### src/rtl/router_pkt_tx.sv
// router_pkt_tx: buffers a host payload, then serialises header/payload/parity to the router and reports the error status.
// Optional feature macro ERR_INJECT_EN adds inject_err, which flips parity bit 0 of the commanded packet.
module router_pkt_tx #(
    parameter int DEPTH    = 64,
    parameter int ERR_WAIT = 4
) (
    input  logic       clk,
    input  logic       resetn,
    input  logic       cmd_valid,
    output logic       cmd_ready,
    input  logic [1:0] cmd_addr,
    input  logic [5:0] cmd_len,
`ifdef ERR_INJECT_EN
    input  logic       inject_err,
`endif
    input  logic       pl_valid,
    output logic       pl_ready,
    input  logic [7:0] pl_data,
    input  logic       busy,
    input  logic       error,
    output logic       pkt_valid,
    output logic [7:0] pkt_data,
    output logic       done,
    output logic       status_err,
    output logic       bad_cmd
);
    localparam int AW = $clog2(DEPTH);

    typedef enum logic [2:0] {IDLE, WAIT_DATA, HDR, PAY, PAR, CHK} state_t;

    state_t      state_q, state_d;
    logic [AW:0] wr_q, wr_d, rd_q, rd_d, count;
    logic [7:0]  mem_q [DEPTH];
    logic [1:0]  addr_q, addr_d;
    logic [5:0]  len_q, len_d, rem_q, rem_d;
    logic [7:0]  par_q, par_d, data_q, data_d;
    logic        vld_q, vld_d;
    logic [3:0]  cnt_q, cnt_d;
    logic        sticky_q, sticky_d, done_q, done_d, stat_q, stat_d;
    logic        bad_q, bad_d, inj_q, inj_d;
    logic        push, cmd_fire, cmd_bad, inj_in;
    logic [7:0]  hdr, rd_byte;

`ifdef ERR_INJECT_EN
    assign inj_in = inject_err;
`else
    assign inj_in = 1'b0;
`endif

    assign count      = wr_q - rd_q;
    assign pl_ready   = resetn && (count != (AW+1)'(DEPTH));
    assign push       = pl_valid && pl_ready;
    assign cmd_ready  = resetn && (state_q == IDLE);
    assign cmd_fire   = cmd_valid && cmd_ready;
    assign cmd_bad    = (cmd_addr == 2'd3) || (cmd_len == 6'd0);
    assign hdr        = {len_q, addr_q};
    assign rd_byte    = mem_q[rd_q[AW-1:0]];

    assign pkt_valid  = vld_q;
    assign pkt_data   = data_q;
    assign done       = done_q;
    assign status_err = stat_q;
    assign bad_cmd    = bad_q;

    always_comb begin
        state_d  = state_q;
        wr_d     = wr_q;
        rd_d     = rd_q;
        addr_d   = addr_q;
        len_d    = len_q;
        rem_d    = rem_q;
        par_d    = par_q;
        data_d   = data_q;
        vld_d    = vld_q;
        cnt_d    = cnt_q;
        sticky_d = sticky_q;
        inj_d    = inj_q;
        done_d   = 1'b0;
        stat_d   = 1'b0;
        bad_d    = 1'b0;
        if (push) wr_d = wr_q + 1'b1;
        case (state_q)
            IDLE: begin
                if (cmd_fire) begin
                    if (cmd_bad) begin
                        bad_d = 1'b1;
                    end else begin
                        addr_d  = cmd_addr;
                        len_d   = cmd_len;
                        inj_d   = inj_in;
                        state_d = WAIT_DATA;
                    end
                end
            end
            WAIT_DATA: begin
                if (count >= {{(AW-5){1'b0}}, len_q}) begin
                    data_d  = hdr;
                    vld_d   = 1'b1;
                    state_d = HDR;
                end
            end
            HDR: begin
                if (!busy) begin
                    par_d   = hdr;
                    data_d  = rd_byte;
                    rd_d    = rd_q + 1'b1;
                    rem_d   = len_q;
                    state_d = PAY;
                end
            end
            PAY: begin
                if (!busy) begin
                    par_d = par_q ^ data_q;
                    rem_d = rem_q - 6'd1;
                    // Last byte: swap straight to the (optionally corrupted) parity.
                    if (rem_q == 6'd1) begin
                        vld_d   = 1'b0;
                        data_d  = par_q ^ data_q ^ {7'd0, inj_q};
                        state_d = PAR;
                    end else begin
                        data_d = rd_byte;
                        rd_d   = rd_q + 1'b1;
                    end
                end
            end
            PAR: begin
                if (!busy) begin
                    cnt_d    = 4'(ERR_WAIT);
                    sticky_d = 1'b0;
                    state_d  = CHK;
                end
            end
            CHK: begin
                sticky_d = sticky_q | error;
                cnt_d    = cnt_q - 4'd1;
                if (cnt_q == 4'd1) begin
                    done_d  = 1'b1;
                    stat_d  = sticky_q | error;
                    state_d = IDLE;
                end
            end
            default: state_d = IDLE;
        endcase
    end

    always_ff @(posedge clk) begin
        if (!resetn) begin
            state_q  <= IDLE;
            wr_q     <= '0;
            rd_q     <= '0;
            addr_q   <= '0;
            len_q    <= '0;
            rem_q    <= '0;
            par_q    <= '0;
            data_q   <= '0;
            vld_q    <= 1'b0;
            cnt_q    <= '0;
            sticky_q <= 1'b0;
            inj_q    <= 1'b0;
            done_q   <= 1'b0;
            stat_q   <= 1'b0;
            bad_q    <= 1'b0;
        end else begin
            state_q  <= state_d;
            wr_q     <= wr_d;
            rd_q     <= rd_d;
            addr_q   <= addr_d;
            len_q    <= len_d;
            rem_q    <= rem_d;
            par_q    <= par_d;
            data_q   <= data_d;
            vld_q    <= vld_d;
            cnt_q    <= cnt_d;
            sticky_q <= sticky_d;
            inj_q    <= inj_d;
            done_q   <= done_d;
            stat_q   <= stat_d;
            bad_q    <= bad_d;
        end
    end

    always_ff @(posedge clk) begin
        if (push) mem_q[wr_q[AW-1:0]] <= pl_data;
    end
endmodule
### config.mk
export PLATFORM = asap7
export DESIGN_NAME = router_pkt_tx
export DESIGN_NICKNAME = d
export VERILOG_FILES = /design/src/rtl/router_pkt_tx.sv
export SDC_FILE = /design/constraint.sdc
export NUM_CORES = 1
export LEC_CHECK = 0
export BUFFER_PORTS_ARGS = -buffer_cell BUFx2_ASAP7_75t_R
export CAP_MARGIN = 20
export CORE_MARGIN = 0.75
export CORE_UTILIZATION = 50
export CORNER = TC
export CTS_BUF_LIST = BUFx2_ASAP7_75t_R
export DETAILED_ROUTE_END_ITERATION = 8
export HOLD_SLACK_MARGIN = 2.0
export PLACE_DENSITY = 0.68
export SLEW_MARGIN = 20
export SYNTH_ARGS = -nofsm -noshare
export SYNTH_HDL_FRONTEND = slang
export SYNTH_SLANG_ARGS = --single-unit
export TNS_END_PERCENT = 5
### constraint.sdc
# times in ps, capacitances in fF
create_clock -name clk -period 762 [get_ports clk]
set_input_delay 76.2 -clock clk [delete_from_list [all_inputs] [get_ports clk]]
set_output_delay 76.2 -clock clk [all_outputs]
set_load 2 [all_outputs]
### asap7_excerpts/config.mk
# Excerpt of asap7/config.mk
# The design's config.mk overrides what is set with ?=.
export DONT_USE_CELLS          = *x1p*_ASAP7* *xp*_ASAP7*
export DONT_USE_CELLS          += SDF* ICG*
export IO_PLACER_H             ?= M4
export IO_PLACER_V             ?= M5
export MIN_ROUTING_LAYER       ?= M2
export MIN_CLK_ROUTING_LAYER   ?= M4
export MAX_ROUTING_LAYER       ?= M7
### asap7_excerpts/tech.lef
# Excerpt of asap7/lef/asap7_tech_1x_201209.lef
LAYER M2
  TYPE ROUTING ;
  DIRECTION HORIZONTAL ;
  WIDTH 0.018 ;
  PITCH 0.045 0.036 ;
END M2
LAYER M3
  TYPE ROUTING ;
  DIRECTION VERTICAL ;
  PITCH 0.036 ;
  WIDTH 0.018 ;
END M3
LAYER M4
  TYPE ROUTING ;
  DIRECTION HORIZONTAL ;
  PITCH 0.048 ;
  WIDTH 0.024 ;
END M4
LAYER M5
  TYPE ROUTING ;
  DIRECTION VERTICAL ;
  PITCH 0.048 ;
  WIDTH 0.024 ;
END M5
LAYER M6
  TYPE ROUTING ;
  DIRECTION HORIZONTAL ;
  PITCH 0.064 ;
  WIDTH 0.032 ;
END M6
LAYER M7
  TYPE ROUTING ;
  DIRECTION VERTICAL ;
  PITCH 0.064 ;
  WIDTH 0.032 ;
  TYPE ROUTING ;
  DIRECTION VERTICAL ;
END M7
# Excerpt of asap7/lef/asap7sc7p5t_28_R_1x_220121a.lef
SITE asap7sc7p5t
  CLASS CORE ;
  SIZE 0.054 BY 0.270 ;
END asap7sc7p5t
### asap7_excerpts/setRC.tcl
# Excerpt of asap7/setRC.tcl
# Resistance in kohm and capacitance in fF, per um of wire. Final timing uses extracted values instead.
set_layer_rc -layer M2 -resistance 4.62311E-02 -capacitance 1.84542E-01
set_layer_rc -layer M3 -resistance 3.63251E-02 -capacitance 1.53955E-01
set_layer_rc -layer M4 -resistance 2.03083E-02 -capacitance 1.89434E-01
set_layer_rc -layer M5 -resistance 1.93005E-02 -capacitance 1.71593E-01
set_layer_rc -layer M6 -resistance 1.18619E-02 -capacitance 1.76146E-01
set_layer_rc -layer M7 -resistance 1.25311E-02 -capacitance 1.47030E-01
set_wire_rc -signal -resistance 3.23151E-02 -capacitance 1.73323E-01
set_wire_rc -clock -resistance 5.13971E-02 -capacitance 1.44549E-01
### asap7_excerpts/cells.lib
/* Excerpt of the cell library that the flow read, with its values unchanged. Cells: for some kinds
   of gate, the type with the most instances after synthesis of run 1. It also covers part of the
   worst setup path after layout of run 1. Some of that path's arcs have their delay table, with
   only the index points near the path's slews and loads. Of an arc's conditions, only those that
   set its delay on the path are kept. Further tables are examples, with their first few index
   points only. All files have the units and conditions of the first. Everything else is left out.
   */
/* asap7/lib/NLDM/asap7sc7p5t_AO_RVT_TT_nldm_211120.lib.gz */
library (asap7sc7p5t_AO_RVT_TT_nldm_211120) {
  delay_model : table_lookup;
  capacitive_load_unit (1,ff);
  leakage_power_unit : "1pW";
  time_unit : "1ps";
  voltage_unit : "1V";
  nom_temperature : 25;
  nom_voltage : 0.7;
  operating_conditions (PVT_0P7V_25C) {
    process : 1;
    temperature : 25;
    voltage : 0.7;
  }
  cell (AO21x1_ASAP7_75t_R) {
    area : 0.08748;
    leakage_power () {
      value : 121.333;
    }
    pin (Y) {
      direction : output;
      function : "(A1 * A2) + (B)";
    }
    pin (A1) {
      direction : input;
      capacitance : 0.556025;
    }
    pin (A2) {
      direction : input;
      capacitance : 0.57002;
    }
    pin (B) {
      direction : input;
      capacitance : 0.570737;
    }
  }
}
/* asap7/lib/NLDM/asap7sc7p5t_INVBUF_RVT_TT_nldm_220122.lib.gz */
library (asap7sc7p5t_INVBUF_RVT_TT_nldm_211120) {
  lu_table_template (delay_template_7x7_x1) {
    variable_1 : input_net_transition;
    variable_2 : total_output_net_capacitance;
  }
  cell (BUFx2_ASAP7_75t_R) {
    area : 0.0729;
    pin (Y) {
      direction : output;
      function : "A";
      timing () {
        related_pin : "A";
        timing_sense : positive_unate;
        timing_type : combinational;
        cell_fall (delay_template_7x7_x1) {
          index_1 ("5, 10, 20");
          index_2 ("1.44, 2.88");
          values ( \
            "18.469, 21.5177", \
            "20.1543, 23.2247", \
            "23.8343, 26.8191" \
          );
        }
      }
    }
    pin (A) {
      direction : input;
      capacitance : 0.534279;
    }
  }
  cell (INVx1_ASAP7_75t_R) {
    area : 0.04374;
    leakage_power () {
      value : 51.1588;
    }
    pin (Y) {
      direction : output;
      function : "!A";
    }
    pin (A) {
      direction : input;
      capacitance : 0.619928;
    }
  }
}
/* asap7/lib/NLDM/asap7sc7p5t_OA_RVT_TT_nldm_211120.lib.gz */
library (asap7sc7p5t_OA_RVT_TT_nldm_211120) {
  lu_table_template (delay_template_7x7_x1) {
    variable_1 : input_net_transition;
    variable_2 : total_output_net_capacitance;
  }
  cell (OAI21x1_ASAP7_75t_R) {
    area : 0.11664;
    pin (Y) {
      direction : output;
      function : "(!A1 * !A2) + (!B)";
      timing () {
        related_pin : "A2";
        timing_sense : negative_unate;
        timing_type : combinational;
        cell_rise (delay_template_7x7_x1) {
          index_1 ("5, 10, 20");
          index_2 ("2.88, 5.76");
          values ( \
            "18.7966, 29.9517", \
            "20.1832, 31.3675", \
            "22.8561, 34.0502" \
          );
        }
      }
    }
    pin (A1) {
      direction : input;
      capacitance : 1.1124;
    }
    pin (A2) {
      direction : input;
      capacitance : 0.952497;
    }
    pin (B) {
      direction : input;
      capacitance : 1.25069;
    }
  }
}
/* asap7/lib/NLDM/asap7sc7p5t_SEQ_RVT_TT_nldm_220123.lib */
library (asap7sc7p5t_SEQ_RVT_TT_nldm_220123) {
  lu_table_template (delay_template_7x7) {
    variable_1 : input_net_transition;
    variable_2 : total_output_net_capacitance;
  }
  power_lut_template (passive_power_template_7x1) {
    variable_1 : input_transition_time;
  }
  cell (DFFHQNx1_ASAP7_75t_R) {
    area : 0.2916;
    leakage_power () {
      value : 229.737;
    }
    pin (QN) {
      direction : output;
      function : "IQN";
      timing () {
        related_pin : "CLK";
        timing_sense : non_unate;
        timing_type : rising_edge;
        cell_rise (delay_template_7x7) {
          index_1 ("20, 40, 80");
          index_2 ("11.52, 23.04");
          values ( \
            "101.628, 147.28", \
            "107.046, 152.682", \
            "114.478, 160.117" \
          );
        }
      }
    }
    pin (CLK) {
      direction : input;
      capacitance : 0.474736;
      internal_power () {
        when : "(!D * !QN)";
        fall_power (passive_power_template_7x1) {
          index_1 ("5, 10");
          values ( \
            "0.573837, 0.570405" \
          );
        }
      }
    }
    pin (D) {
      direction : input;
      capacitance : 0.558822;
    }
    ff (IQN,IQNN) {
      clocked_on : "CLK";
      next_state : "!D";
    }
  }
}
/* asap7/lib/NLDM/asap7sc7p5t_SIMPLE_RVT_TT_nldm_211120.lib.gz */
library (asap7sc7p5t_SIMPLE_RVT_TT_nldm_211120) {
  lu_table_template (delay_template_7x7_x1) {
    variable_1 : input_net_transition;
    variable_2 : total_output_net_capacitance;
  }
  cell (AND2x2_ASAP7_75t_R) {
    area : 0.08748;
    pin (Y) {
      direction : output;
      function : "(A * B)";
      timing () {
        related_pin : "A";
        timing_sense : positive_unate;
        timing_type : combinational;
        cell_rise (delay_template_7x7_x1) {
          index_1 ("80, 160");
          index_2 ("1.44, 2.88");
          values ( \
            "32.5151, 36.3332", \
            "39.8193, 43.8073" \
          );
        }
      }
    }
    pin (A) {
      direction : input;
      capacitance : 0.483326;
    }
    pin (B) {
      direction : input;
      capacitance : 0.526322;
    }
  }
  cell (MAJx2_ASAP7_75t_R) {
    area : 0.13122;
    pin (Y) {
      direction : output;
      function : "(A * B) + (A * C) + (B * C)";
      timing () {
        related_pin : "C";
        timing_sense : positive_unate;
        timing_type : combinational;
        when : "(!A * B)";
        cell_fall (delay_template_7x7_x1) {
          index_1 ("40, 80, 160");
          index_2 ("1.44, 2.88");
          values ( \
            "36.8218, 40.3671", \
            "44.6411, 48.3506", \
            "55.4399, 59.5234" \
          );
        }
      }
    }
    pin (A) {
      direction : input;
      capacitance : 0.597618;
    }
    pin (B) {
      direction : input;
      capacitance : 1.12771;
    }
    pin (C) {
      direction : input;
      capacitance : 0.95901;
    }
  }
  cell (OR5x1_ASAP7_75t_R) {
    area : 0.11664;
    pin (Y) {
      direction : output;
      function : "(A) + (B) + (C) + (D) + (E)";
      timing () {
        related_pin : "D";
        timing_sense : positive_unate;
        timing_type : combinational;
        cell_fall (delay_template_7x7_x1) {
          index_1 ("5, 10");
          index_2 ("1.44, 2.88");
          values ( \
            "49.2115, 56.4954", \
            "50.3696, 57.6235" \
          );
        }
      }
    }
    pin (A) {
      direction : input;
      capacitance : 0.516661;
    }
    pin (B) {
      direction : input;
      capacitance : 0.469667;
    }
    pin (C) {
      direction : input;
      capacitance : 0.468006;
    }
    pin (D) {
      direction : input;
      capacitance : 0.468636;
    }
    pin (E) {
      direction : input;
      capacitance : 0.505944;
    }
  }
}
**Cells and area after synthesis of run 1, for the excerpt's cell types**

Instances and area:

| cell type | number | area (sq um) |
|---|---|---|
| DFFHQNx1 | 574 | 167.378 |
| AO21x1 | 566 | 49.514 |
| INVx1 | 409 | 17.890 |
| BUFx2 | 267 | 19.464 |
| AND2x2 | 108 | 9.448 |
| OAI21x1 | 13 | 1.516 |
| MAJx2 | 4 | 0.525 |
| OR5x1 | 4 | 0.467 |
| other types (35) | 1542 | 158.295 |
| all cells | 3487 | 424.497 |

**Worst setup path after layout of run 1, arc by arc**

With extracted wires. A load is pins plus wire; the timer also models wire resistance, so a delay can differ from the table's value at that load.

- Kind: register -> output
- Launch clock arrival: 121.7 ps

Arc by arc:

| cell type | pins | transitions | wire delay to the input (ps) | input slew (ps) | fanout | load capacitance (fF) | cell delay (ps) |
|---|---|---|---|---|---|---|---|
| DFFHQNx1 | CLK to QN | rise to rise | 0.0 | 26.3 | 15 | 12.41 | 106.3 |
| AND2x2 | A to Y | rise to rise | 1.8 | 121.6 | 1 | 1.60 | 36.7 |
| FAx1 | CI to CON | rise to fall | 0.1 | 14.9 | 3 | 2.63 | 28.5 |
| MAJx2 | C to Y | fall to fall | 0.1 | 58.5 | 3 | 2.29 | 42.5 |
| OAI21x1 | A2 to Y | fall to rise | 0.2 | 16.9 | 3 | 3.16 | 23.0 |
| XNOR2x2 | A to Y | rise to fall | 0.2 | 35.4 | 1 | 0.74 | 40.4 |
| OR5x1 | D to Y | fall to fall | 0.1 | 9.7 | 2 | 2.03 | 53.2 |
| AO211x2 | B to Y | fall to fall | 0.2 | 26.4 | 15 | 13.17 | 48.3 |
| AND2x2 | B to Y | fall to fall | 0.9 | 55.0 | 1 | 1.12 | 33.5 |
| BUFx2 | A to Y | fall to fall | 0.2 | 12.6 | 1 | 2.15 | 22.5 |

- Data arrival time: 560.6 ps
- Required time: 685.8 ps
- Setup slack: 125.2 ps

==> results.json, run 1 <==
{
  "grt_pass1_vias": 27200,
  "use_m4_pct": 2.57,
  "synthArstFlopShare_pct": 0,
  "critPathMaxFanout": 15,
  "port_buffers": 35,
  "placed_cells": 3523,
  "num_io_pins": 36,
  "p_switching_uw": 548,
  "p_sw_share_pct": 29.7,
  "yosys.area.top_type_share_pct": 39.4,
  "first_pass_iters": 4,
  "synthSimpleGateAreaFrac_pct": 19.8,
  "synth_fp_nets": 3510,
  "pwr-share-seq_pct": 52.3,
  "diodes": 0,
  "wl_per_cell_um": 2.64,
  "synth.avg_cell_area_um2": 0.122,
  "cts_buffers": 100,
  "cts_max_level": 3,
  "finalSetupViolations": 0,
  "syn_to_final_growth_pct": 1.95,
  "p_comb_share_pct": 18.9,
  "synth-xor-area-share_pct": 0.948,
  "synth.most_common_cell": "DFFHQNx1",
  "vias": 30900,
  "ant_nets": 0,
  "p_clk_share_pct": 28.9,
  "power.density_nw_per_um2": 4260,
  "post_cts_resized": 0,
  "cts-root-buf": "BUFx2",
  "routed_wl_um": 9880,
  "cts_tree": "built",
  "syn_inst": 3487,
  "yosysSeqAreaShare_pct": 39.4,
  "nets": 3423,
  "syn_area_um2": 424,
  "synth_warnings": 1,
  "grt_pass1_wl_um": 14800,
  "yosys.cell_types.count": 43,
  "clock_latency_ps": 126,
  "fin_crit_ps": 637,
  "dp_hpwl_um": 6040,
  "skew_ps": 12.9,
  "synth_fa_ha_area_share_pct": 0.172,
  "hold_path_class": "in -> reg",
  "crit_required_ps": 686,
  "ir_drop_mv": 1.35,
  "final_cells": 3742,
  "end_kind": "primary output",
  "drt_iter0_markers": 894,
  "setup.worst_path.class": "reg -> out",
  "synth_comb_area_leader": "compound AO/OA/AOI/OAI gates",
  "fin_setup_tns_ps": 0,
  "slew_violations": 0,
  "overflow": 0,
  "synthTopCellsByArea": "DFFHQNx1 39%, AO21x1 12%, OA211x2 7.0%, AND3x1 6.6%, AOI21x1 4.7%",
  "grt_setup_unrepaired": "false",
  "grt_usage_pct": 12.3,
  "tightestPinTransition_ps": 243,
  "die_y_um": 30.6,
  "use_m2_pct": 30.3,
  "worst_slew_margin_rel_pct": 24.2,
  "cp.arrival_ps": 561,
  "yosysTopAreaCell": "DFFHQNx1",
  "cts_sinks": 574,
  "netlist_top_cells_count": "574 x DFFHQNx1, 566 x AO21x1, 409 x INVx1, 320 x AND3x1, 267 x BUFx2",
  "period_share_pct": 83.6,
  "synth_seq_cells": 574,
  "cp-start-kind": "flip-flop",
  "core_um2": 841,
  "fmax_mhz": 1570,
  "clk_pin_slew_ps": 28,
  "die_w_um": 30.6,
  "grt_max_degree": 201,
  "ys.flop_type": "DFFHQNx1",
  "routed_via_density": 8.25,
  "gp_congestion": 0.585,
  "grt_busiest_layer": "M2",
  "synth_compound_area_share_pct": 29.5,
  "leakage_nw": 445,
  "start_util_pct": 50.5,
  "fillers": 4243,
  "final_util_pct": 51.5,
  "dieArea_um2": 939,
  "internal-power_mw": 1.29,
  "layout-drive-gt1-share_pct": 27.0,
  "maxCapViolCount": 0,
  "num_rows": 107,
  "clock_path_buffers": 3,
  "grtUsagem3_pct": 25.1,
  "hold_viol": 0,
  "outcome": "finished clean",
  "drc": 0,
  "p_total_mw": 1.84
}
[routing by layer]
layer / wire length (um) / up-vias
M1: - / 11700
M2: 3760 / 17000
M3: 4860 / 1945
M4: 1060 / 195
M5: 195 / 2
M6: 0 / 0
M7: 0 / -
[cell usage in the layout (no fill, tap or decap), types with 5 or more instances in the layout]
master,netlist,routed
DFFHQNx1,574,571
AO21x1,566,566
INVx1,409,406
AND3x1,320,320
OA211x2,254,254
NAND2x1,223,223
BUFx2,267,210
AOI21x1,171,171
OR3x1,135,135
AND2x2,108,108
OA21x2,96,96
AO21x2,87,87
NOR2x1,64,64
INVx2,4,38
BUFx3,19,35
OR2x2,25,25
AND4x1,17,17
NAND2x2,17,17
OAI21x1,13,13
XNOR2x2,13,13
XOR2x2,11,11
AO32x1,11,11
BUFx6f,14,11
AO221x1,10,10
AOI211x1,6,6
AOI22x1,5,5
BUFx24,0,5
[worst paths after layout]
check	end	slack, ps	cells after the start	startpoint
max reg2reg	mem_q[5][5]	137	11	wr_q[0]
max	pl_ready	125	9	wr_q[0]
min reg2reg	mem_q[38][3]	65	2	mem_q[38][3]
min	mem_q[23][1]	18	3	pl_data[1]
[cell families after synthesis]
family,Yosys count
compound gates,1226
xor+xnor,25
flops,574
simple gates,928
buf+inv,729
fa+ha+maj,5
[through the flow]
stage,hold slack (ps),cell area [um2],setup slack [ps]
floorplan,63.6,424,275
global placement,64.9,415,181
detailed placement,64.8,415,174
CTS,2.00,429,123
global route,2.77,433,105
finish,17.7,433,125
[state kept, by name (all words and copies together) (netlist names), 3 cells and up, named ones only]
signal,count
len_q,6
wr_q,7
mem_q,512
rem_q,6
pkt_data,8
rd_q,7
state_q,3
par_q,8
cnt_q,4
[critical path, cell delays in order, from the launching register on]
cell and delay (ps):
DFFHQNx1 106, AND2x2 37, FAx1 29, MAJx2 42, OAI21x1 23, XNOR2x2 40, OR5x1 53, AO211x2 48
AND2x2 33, BUFx2 23
[power by group through the flow]
| stage | Combinational (mW) | Clock [mW] | Sequential [mW] |
|---|---|---|---|
| after floorplan | 0.301 | 0 | 0.991 |
| after global placement | 0.337 | 0 | 1.00 |
| after detailed placement | 0.338 | 0 | 1.00 |
| after CTS | 0.342 | 0.534 | 0.963 |
| after global routing | 0.360 | 0.568 | 0.965 |
| final | 0.347 | 0.532 | 0.964 |
[area by class of cell]
type / instances / area (um2) / share of cell area, %
Sequential cell: 574 / 167 / 38.7
Tap cell: 268 / 7.81 / 1.81
Inverter: 414 / 18.3 / 4.22
Timing Repair Buffer: 126 / 13.1 / 3.03
Clock inverter: 36 / 2.20 / 0.509
Clock buffer: 140 / 10.2 / 2.36
Multi-Input combinational cell: 2184 / 214 / 49.4
[timing repair]
item                                   CTS  global route
hold buffers                            28             7
endpoints found under the hold margin   28            11
setup buffers                            0             0
Note: power is estimated with default switching activity, not from simulation.
==> run 2: changes to the inputs <==
==> constraint.sdc (replaced) <==
# times in ps, capacitances in fF
create_clock -name clk -period 620 [get_ports clk]
set_input_delay 62 -clock clk [delete_from_list [all_inputs] [get_ports clk]]
set_output_delay 62 -clock clk [all_outputs]
set_load 2 [all_outputs]
==> results.json, run 2 (synthesized netlist as in run 1, its figures left out) <==
{
  "cts_buffers": 103,
  "cts_max_level": 3,
  "layout-drive-gt1-share_pct": 27.9,
  "hold-path-endpoint": "len_q[3]",
  "crit_path_cell_trace": "INVx1 -> AND2x2 -> FAx1 -> MAJx2 -> OAI21x1 -> XNOR2x2 -> OR5x1 -> AO211x2 -> BUFx3 -> AND4x1 -> BUFx10 -> AND2x2 -> AO21x1",
  "gp_congestion": 0.583,
  "pwr-share-seq_pct": 51.7,
  "grt_pass1_wl_um": 15000,
  "diodes": 0,
  "cts_tree": "built",
  "fmax_mhz": 1700,
  "hold_start": "cmd_len[3]",
  "hold_viol": 0,
  "r2r_cells": 13,
  "critPathTopFamily": "simple AND/OR/NAND/NOR gates",
  "grt_max_degree": 115,
  "dp_worst_setup_slack_ps": 72.9,
  "worst_slew_margin_rel_pct": 12.4,
  "die_w_um": 30.6,
  "final_cell_mix": "571 x DFFHQNx1, 566 x AO21x1, 406 x INVx1",
  "post_cts_resized": 0,
  "clk_pin_slew_ps": 27,
  "worst-path-buf-inv": 3,
  "dieArea_um2": 939,
  "clock_latency_ps": 128,
  "setup.worst_path.class": "reg -> reg",
  "r2r_setup_slack_ps": 31,
  "grt_pass1_vias": 27800,
  "whs_ps": 18.7,
  "die_y_um": 30.6,
  "grt_usage_pct": 12.5,
  "p_switching_uw": 668,
  "finalSetupViolations": 0,
  "fin_crit_ps": 589,
  "tightestPinTransition_ps": 280,
  "drt_iter0_markers": 771,
  "first_pass_iters": 4,
  "num_rows": 107,
  "skew_ps": 15.6,
  "vias": 31300,
  "final_common_cell": "DFFHQNx1",
  "cts-root-buf": "BUFx2",
  "crit_slowest_cell": "DFFHQNx1",
  "dp_hpwl_um": 6200,
  "critPathMaxFanout": 54,
  "port_buffers": 35,
  "cp-start-kind": "flip-flop",
  "rr_startpoint": "rd_q[0]",
  "num_io_pins": 36,
  "outcome": "finished clean",
  "slowest_delay_ps": 67,
  "period_share_pct": 95.0,
  "clock_path_buffers": 3,
  "overflow": 0,
  "routed_wl_um": 9950,
  "cts_sinks": 574,
  "routed_via_density": 8.27,
  "fin_ws_ps": 31.2,
  "whs_path_depth": 5,
  "p_comb_share_pct": 19.3,
  "ant_nets": 0,
  "leakage_nw": 450,
  "ir_drop_mv": 1.89,
  "fin_setup_tns_ps": 0,
  "grt_setup_unrepaired": "false",
  "p_sw_share_pct": 29.3,
  "drc": 0,
  "hold_path_class": "in -> reg",
  "start_util_pct": 50.5,
  "internal-power_mw": 1.61,
  "wl_per_cell_um": 2.63,
  "cp.arrival_ps": 702,
  "p_clk_share_pct": 29.1,
  "syn_to_final_growth_pct": 2.92,
  "crit_top_cell": "AND2x2",
  "nets": 3473,
  "end_kind": "flip-flop",
  "largest_reg_flops": 512,
  "worstReg2RegEnd": "mem_q[30][6]",
  "maxCapViolCount": 0,
  "slew_violations": 0,
  "power.density_nw_per_um2": 5220,
  "core_um2": 841,
  "crit_required_ps": 733
}
-- run 2: area by class of cell --
class / count / area (um2)
Timing Repair Buffer: 173 / 17.1
Fill cell: 4367 / 404
Multi-Input combinational cell: 2184 / 214
Sequential cell: 574 / 167
Inverter: 414 / 18.3
Tap cell: 268 / 7.81
Clock buffer: 151 / 11.0
Clock inverter: 23 / 1.56
-- run 2: power by group through the flow --
stage	logic, mW	clock network (mW)	registers [mW]
2_1_floorplan	0.370	0	1.22
3_3_place_gp	0.420	0	1.22
3_5_place_dp	0.423	0	1.23
4_1_cts	0.431	0.666	1.18
5_1_grt	0.456	0.709	1.18
6_report	0.439	0.663	1.18
-- run 2: worst register-to-register path: stages, from the launching register on --
cell and delay, ps:
DFFHQNx1 67, INVx1 25, AND2x2 27, FAx1 28, MAJx2 40, OAI21x1 22, XNOR2x2 40, OR5x1 54
AO211x2 29, BUFx3 26, AND4x1 38, BUFx10 41, AND2x2 110, AO21x1 26
-- run 2: metal layers --
layer,track usage (%),routed length [um],vias up
M7,0,0,-
M6,0,5,0
M5,2.10,221,6
M4,2.42,1070,260
M3,25.3,4840,2135
M2,30.9,3800,17100
M1,-,-,11800
-- run 2: what timing repair did --
action	CTS	global route
hold endpoints to repair	59	54
hold buffers	44	14
setup endpoints to repair	0	1
setup buffers	0	3
-- run 2: through the flow --
step           utilization [%]  power (mW)  cell area (um2)  cells
4_1_cts                   51.5        2.27              433   3760
6_report                  52.0        2.28              437   3787
5_1_grt                   52.0        2.35              437   3787
2_1_floorplan                -        1.59              424   3487
3_3_place_gp              49.6        1.64              417   3542
3_5_place_dp              49.6        1.65              417   3542
-- run 2: worst max-delay path by stage --
stage          startpoint      endpoint  slack [ps]  cells after the start
2_1_floorplan     wr_q[0]   mem_q[2][0]         133                     14
5_1_grt           rd_q[0]  mem_q[30][6]          24                     13
3_5_place_dp      rd_q[0]  mem_q[14][0]          73                     13
3_3_place_gp      rd_q[0]  mem_q[14][7]          80                     13
6_report          rd_q[0]  mem_q[30][6]          31                     13
4_1_cts           rd_q[0]      pl_ready          12                     10
==> run 3: changes to the inputs <==
--- a/config.mk
+++ b/config.mk
@@ -5,13 +5,13 @@
 export SDC_FILE = /design/constraint.sdc
 export NUM_CORES = 1
 export LEC_CHECK = 0
-export BUFFER_PORTS_ARGS = -buffer_cell BUFx2_ASAP7_75t_R
 export CAP_MARGIN = 20
 export CORE_MARGIN = 0.75
 export CORE_UTILIZATION = 50
 export CORNER = TC
 export CTS_BUF_LIST = BUFx2_ASAP7_75t_R
 export DETAILED_ROUTE_END_ITERATION = 8
+export DONT_BUFFER_PORTS = 1
 export HOLD_SLACK_MARGIN = 2.0
 export PLACE_DENSITY = 0.68
 export SLEW_MARGIN = 20
==> results.json, run 3 (synthesized netlist as in run 1, its figures left out) <==
{
  "fin_ws_ps": 39.4,
  "final_common_cell": "DFFHQNx1",
  "skew_ps": 15.2,
  "pwr-share-seq_pct": 51.7,
  "maxCapViolCount": 0,
  "clk_pin_slew_ps": 28,
  "final_cell_mix": "571 x DFFHQNx1, 566 x AO21x1, 406 x INVx1",
  "drt_iter0_markers": 790,
  "cts_max_level": 3,
  "layout-drive-gt1-share_pct": 27.4,
  "crit_required_ps": 735,
  "fmax_mhz": 1720,
  "hold_path_class": "in -> reg",
  "grt_pass1_wl_um": 14800,
  "num_rows": 107,
  "dp_worst_setup_slack_ps": 87.4,
  "placed_cells": 3498,
  "first_pass_iters": 7,
  "internal-power_mw": 1.61,
  "dp_hpwl_um": 6060,
  "vias": 30800,
  "cts_sinks": 574,
  "start_util_pct": 50.5,
  "period_share_pct": 93.7,
  "grt_setup_unrepaired": "false",
  "final_util_pct": 51.8,
  "r2r_setup_slack_ps": 39,
  "num_io_pins": 36,
  "whs_ps": 17.7,
  "p_clk_share_pct": 29.0,
  "worstReg2RegEnd": "mem_q[14][3]",
  "routed_via_density": 8.18,
  "grt_max_degree": 182,
  "p_sw_share_pct": 29.3,
  "grt_busiest_layer": "M2",
  "hold_viol": 0,
  "cts_setup_buffers": 0,
  "gp_congestion": 0.591,
  "tightestPinTransition_ps": 229,
  "overflow": 0,
  "fin_crit_ps": 581,
  "whs_path_depth": 2,
  "p_switching_uw": 668,
  "grt_pass1_vias": 27300,
  "core_um2": 841,
  "largest_reg_flops": 512,
  "use_m2_pct": 29.8,
  "cp.arrival_ps": 696,
  "fin_setup_tns_ps": 0,
  "cts_buffers": 101,
  "clock_latency_ps": 130,
  "cp-start-kind": "flip-flop",
  "path_depth": 13,
  "final_cells": 3763,
  "nets": 3448,
  "outcome": "finished clean",
  "leakage_nw": 449,
  "place_area_um2": 414,
  "dieArea_um2": 939,
  "die_w_um": 30.6,
  "slew_violations": 0,
  "cts-root-buf": "BUFx2",
  "crit_slowest_cell": "DFFHQNx1",
  "grt_usage_pct": 12.4,
  "die_y_um": 30.6,
  "port_buffers": 0,
  "syn_to_final_growth_pct": 2.56,
  "clock_path_buffers": 3,
  "routed_wl_um": 9890,
  "hold_start": "resetn",
  "p_comb_share_pct": 19.3,
  "drc": 0,
  "final_area_um2": 435,
  "finalSetupViolations": 0,
  "r2r_cells": 13,
  "use_m4_pct": 2.83,
  "grtUsagem3_pct": 25.5,
  "power.density_nw_per_um2": 5230,
  "ir_drop_mv": 1.75,
  "critPathTopFamily": "simple AND/OR/NAND/NOR gates",
  "critPathMaxFanout": 32,
  "postCtsHoldBufs": 74,
  "end_kind": "flip-flop",
  "hold-path-endpoint": "wr_q[4]",
  "slowest_delay_ps": 66,
  "crit_path_cell_trace": "INVx1 -> AND2x2 -> FAx1 -> MAJx2 -> OAI21x1 -> XNOR2x2 -> OR5x1 -> AO211x2 -> AND4x1 -> BUFx10 -> AND2x2 -> AO21x1 -> BUFx2",
  "crit_top_cell": "AND2x2",
  "ant_nets": 0,
  "worst_slew_margin_rel_pct": 28.5,
  "wl_per_cell_um": 2.63,
  "cts_tree": "built",
  "setup.worst_path.class": "reg -> reg",
  "p_total_mw": 2.28,
  "worst-path-buf-inv": 3,
  "rr_startpoint": "rd_q[0]",
  "diodes": 0
}
==> run 3: worst max-delay path by stage <==
stage / start / end / slack, ps
after CTS: rd_q[0] / pl_ready / 37
after global routing: rd_q[0] / pl_ready / 13
after detailed placement: rd_q[0] / mem_q[14][0] / 87
after global placement: rd_q[0] / mem_q[14][7] / 91
after floorplan: wr_q[0] / mem_q[2][0] / 133
final: rd_q[0] / mem_q[14][3] / 39
==> run 3: power groups by stage <==
stage                     Sequential [mW]  Combinational, mW  Clock, mW
after CTS                            1.18              0.432      0.662
after floorplan                      1.22              0.370          0
after global routing                 1.18              0.458      0.705
after global placement               1.22              0.393          0
final                                1.18              0.440      0.660
after detailed placement             1.22              0.395          0
==> run 3: cell type report <==
cell class	count	area (um2)
Fill cell	4276	406
Multi-Input combinational cell	2184	214
Sequential cell	574	167
Inverter	414	18.3
Timing Repair Buffer	150	15.7
Clock buffer	152	11.1
Tap cell	268	7.81
Clock inverter	21	1.33
==> run 3: layer usage <==
metal	vias to the layer above	wire (um)	share of wire, %
M5	0	232	2.3
M6	0	0	0
M7	-	0	0
M4	229	1130	11
M1	11700	-	-
M2	16800	3670	37
M3	2000	4860	49
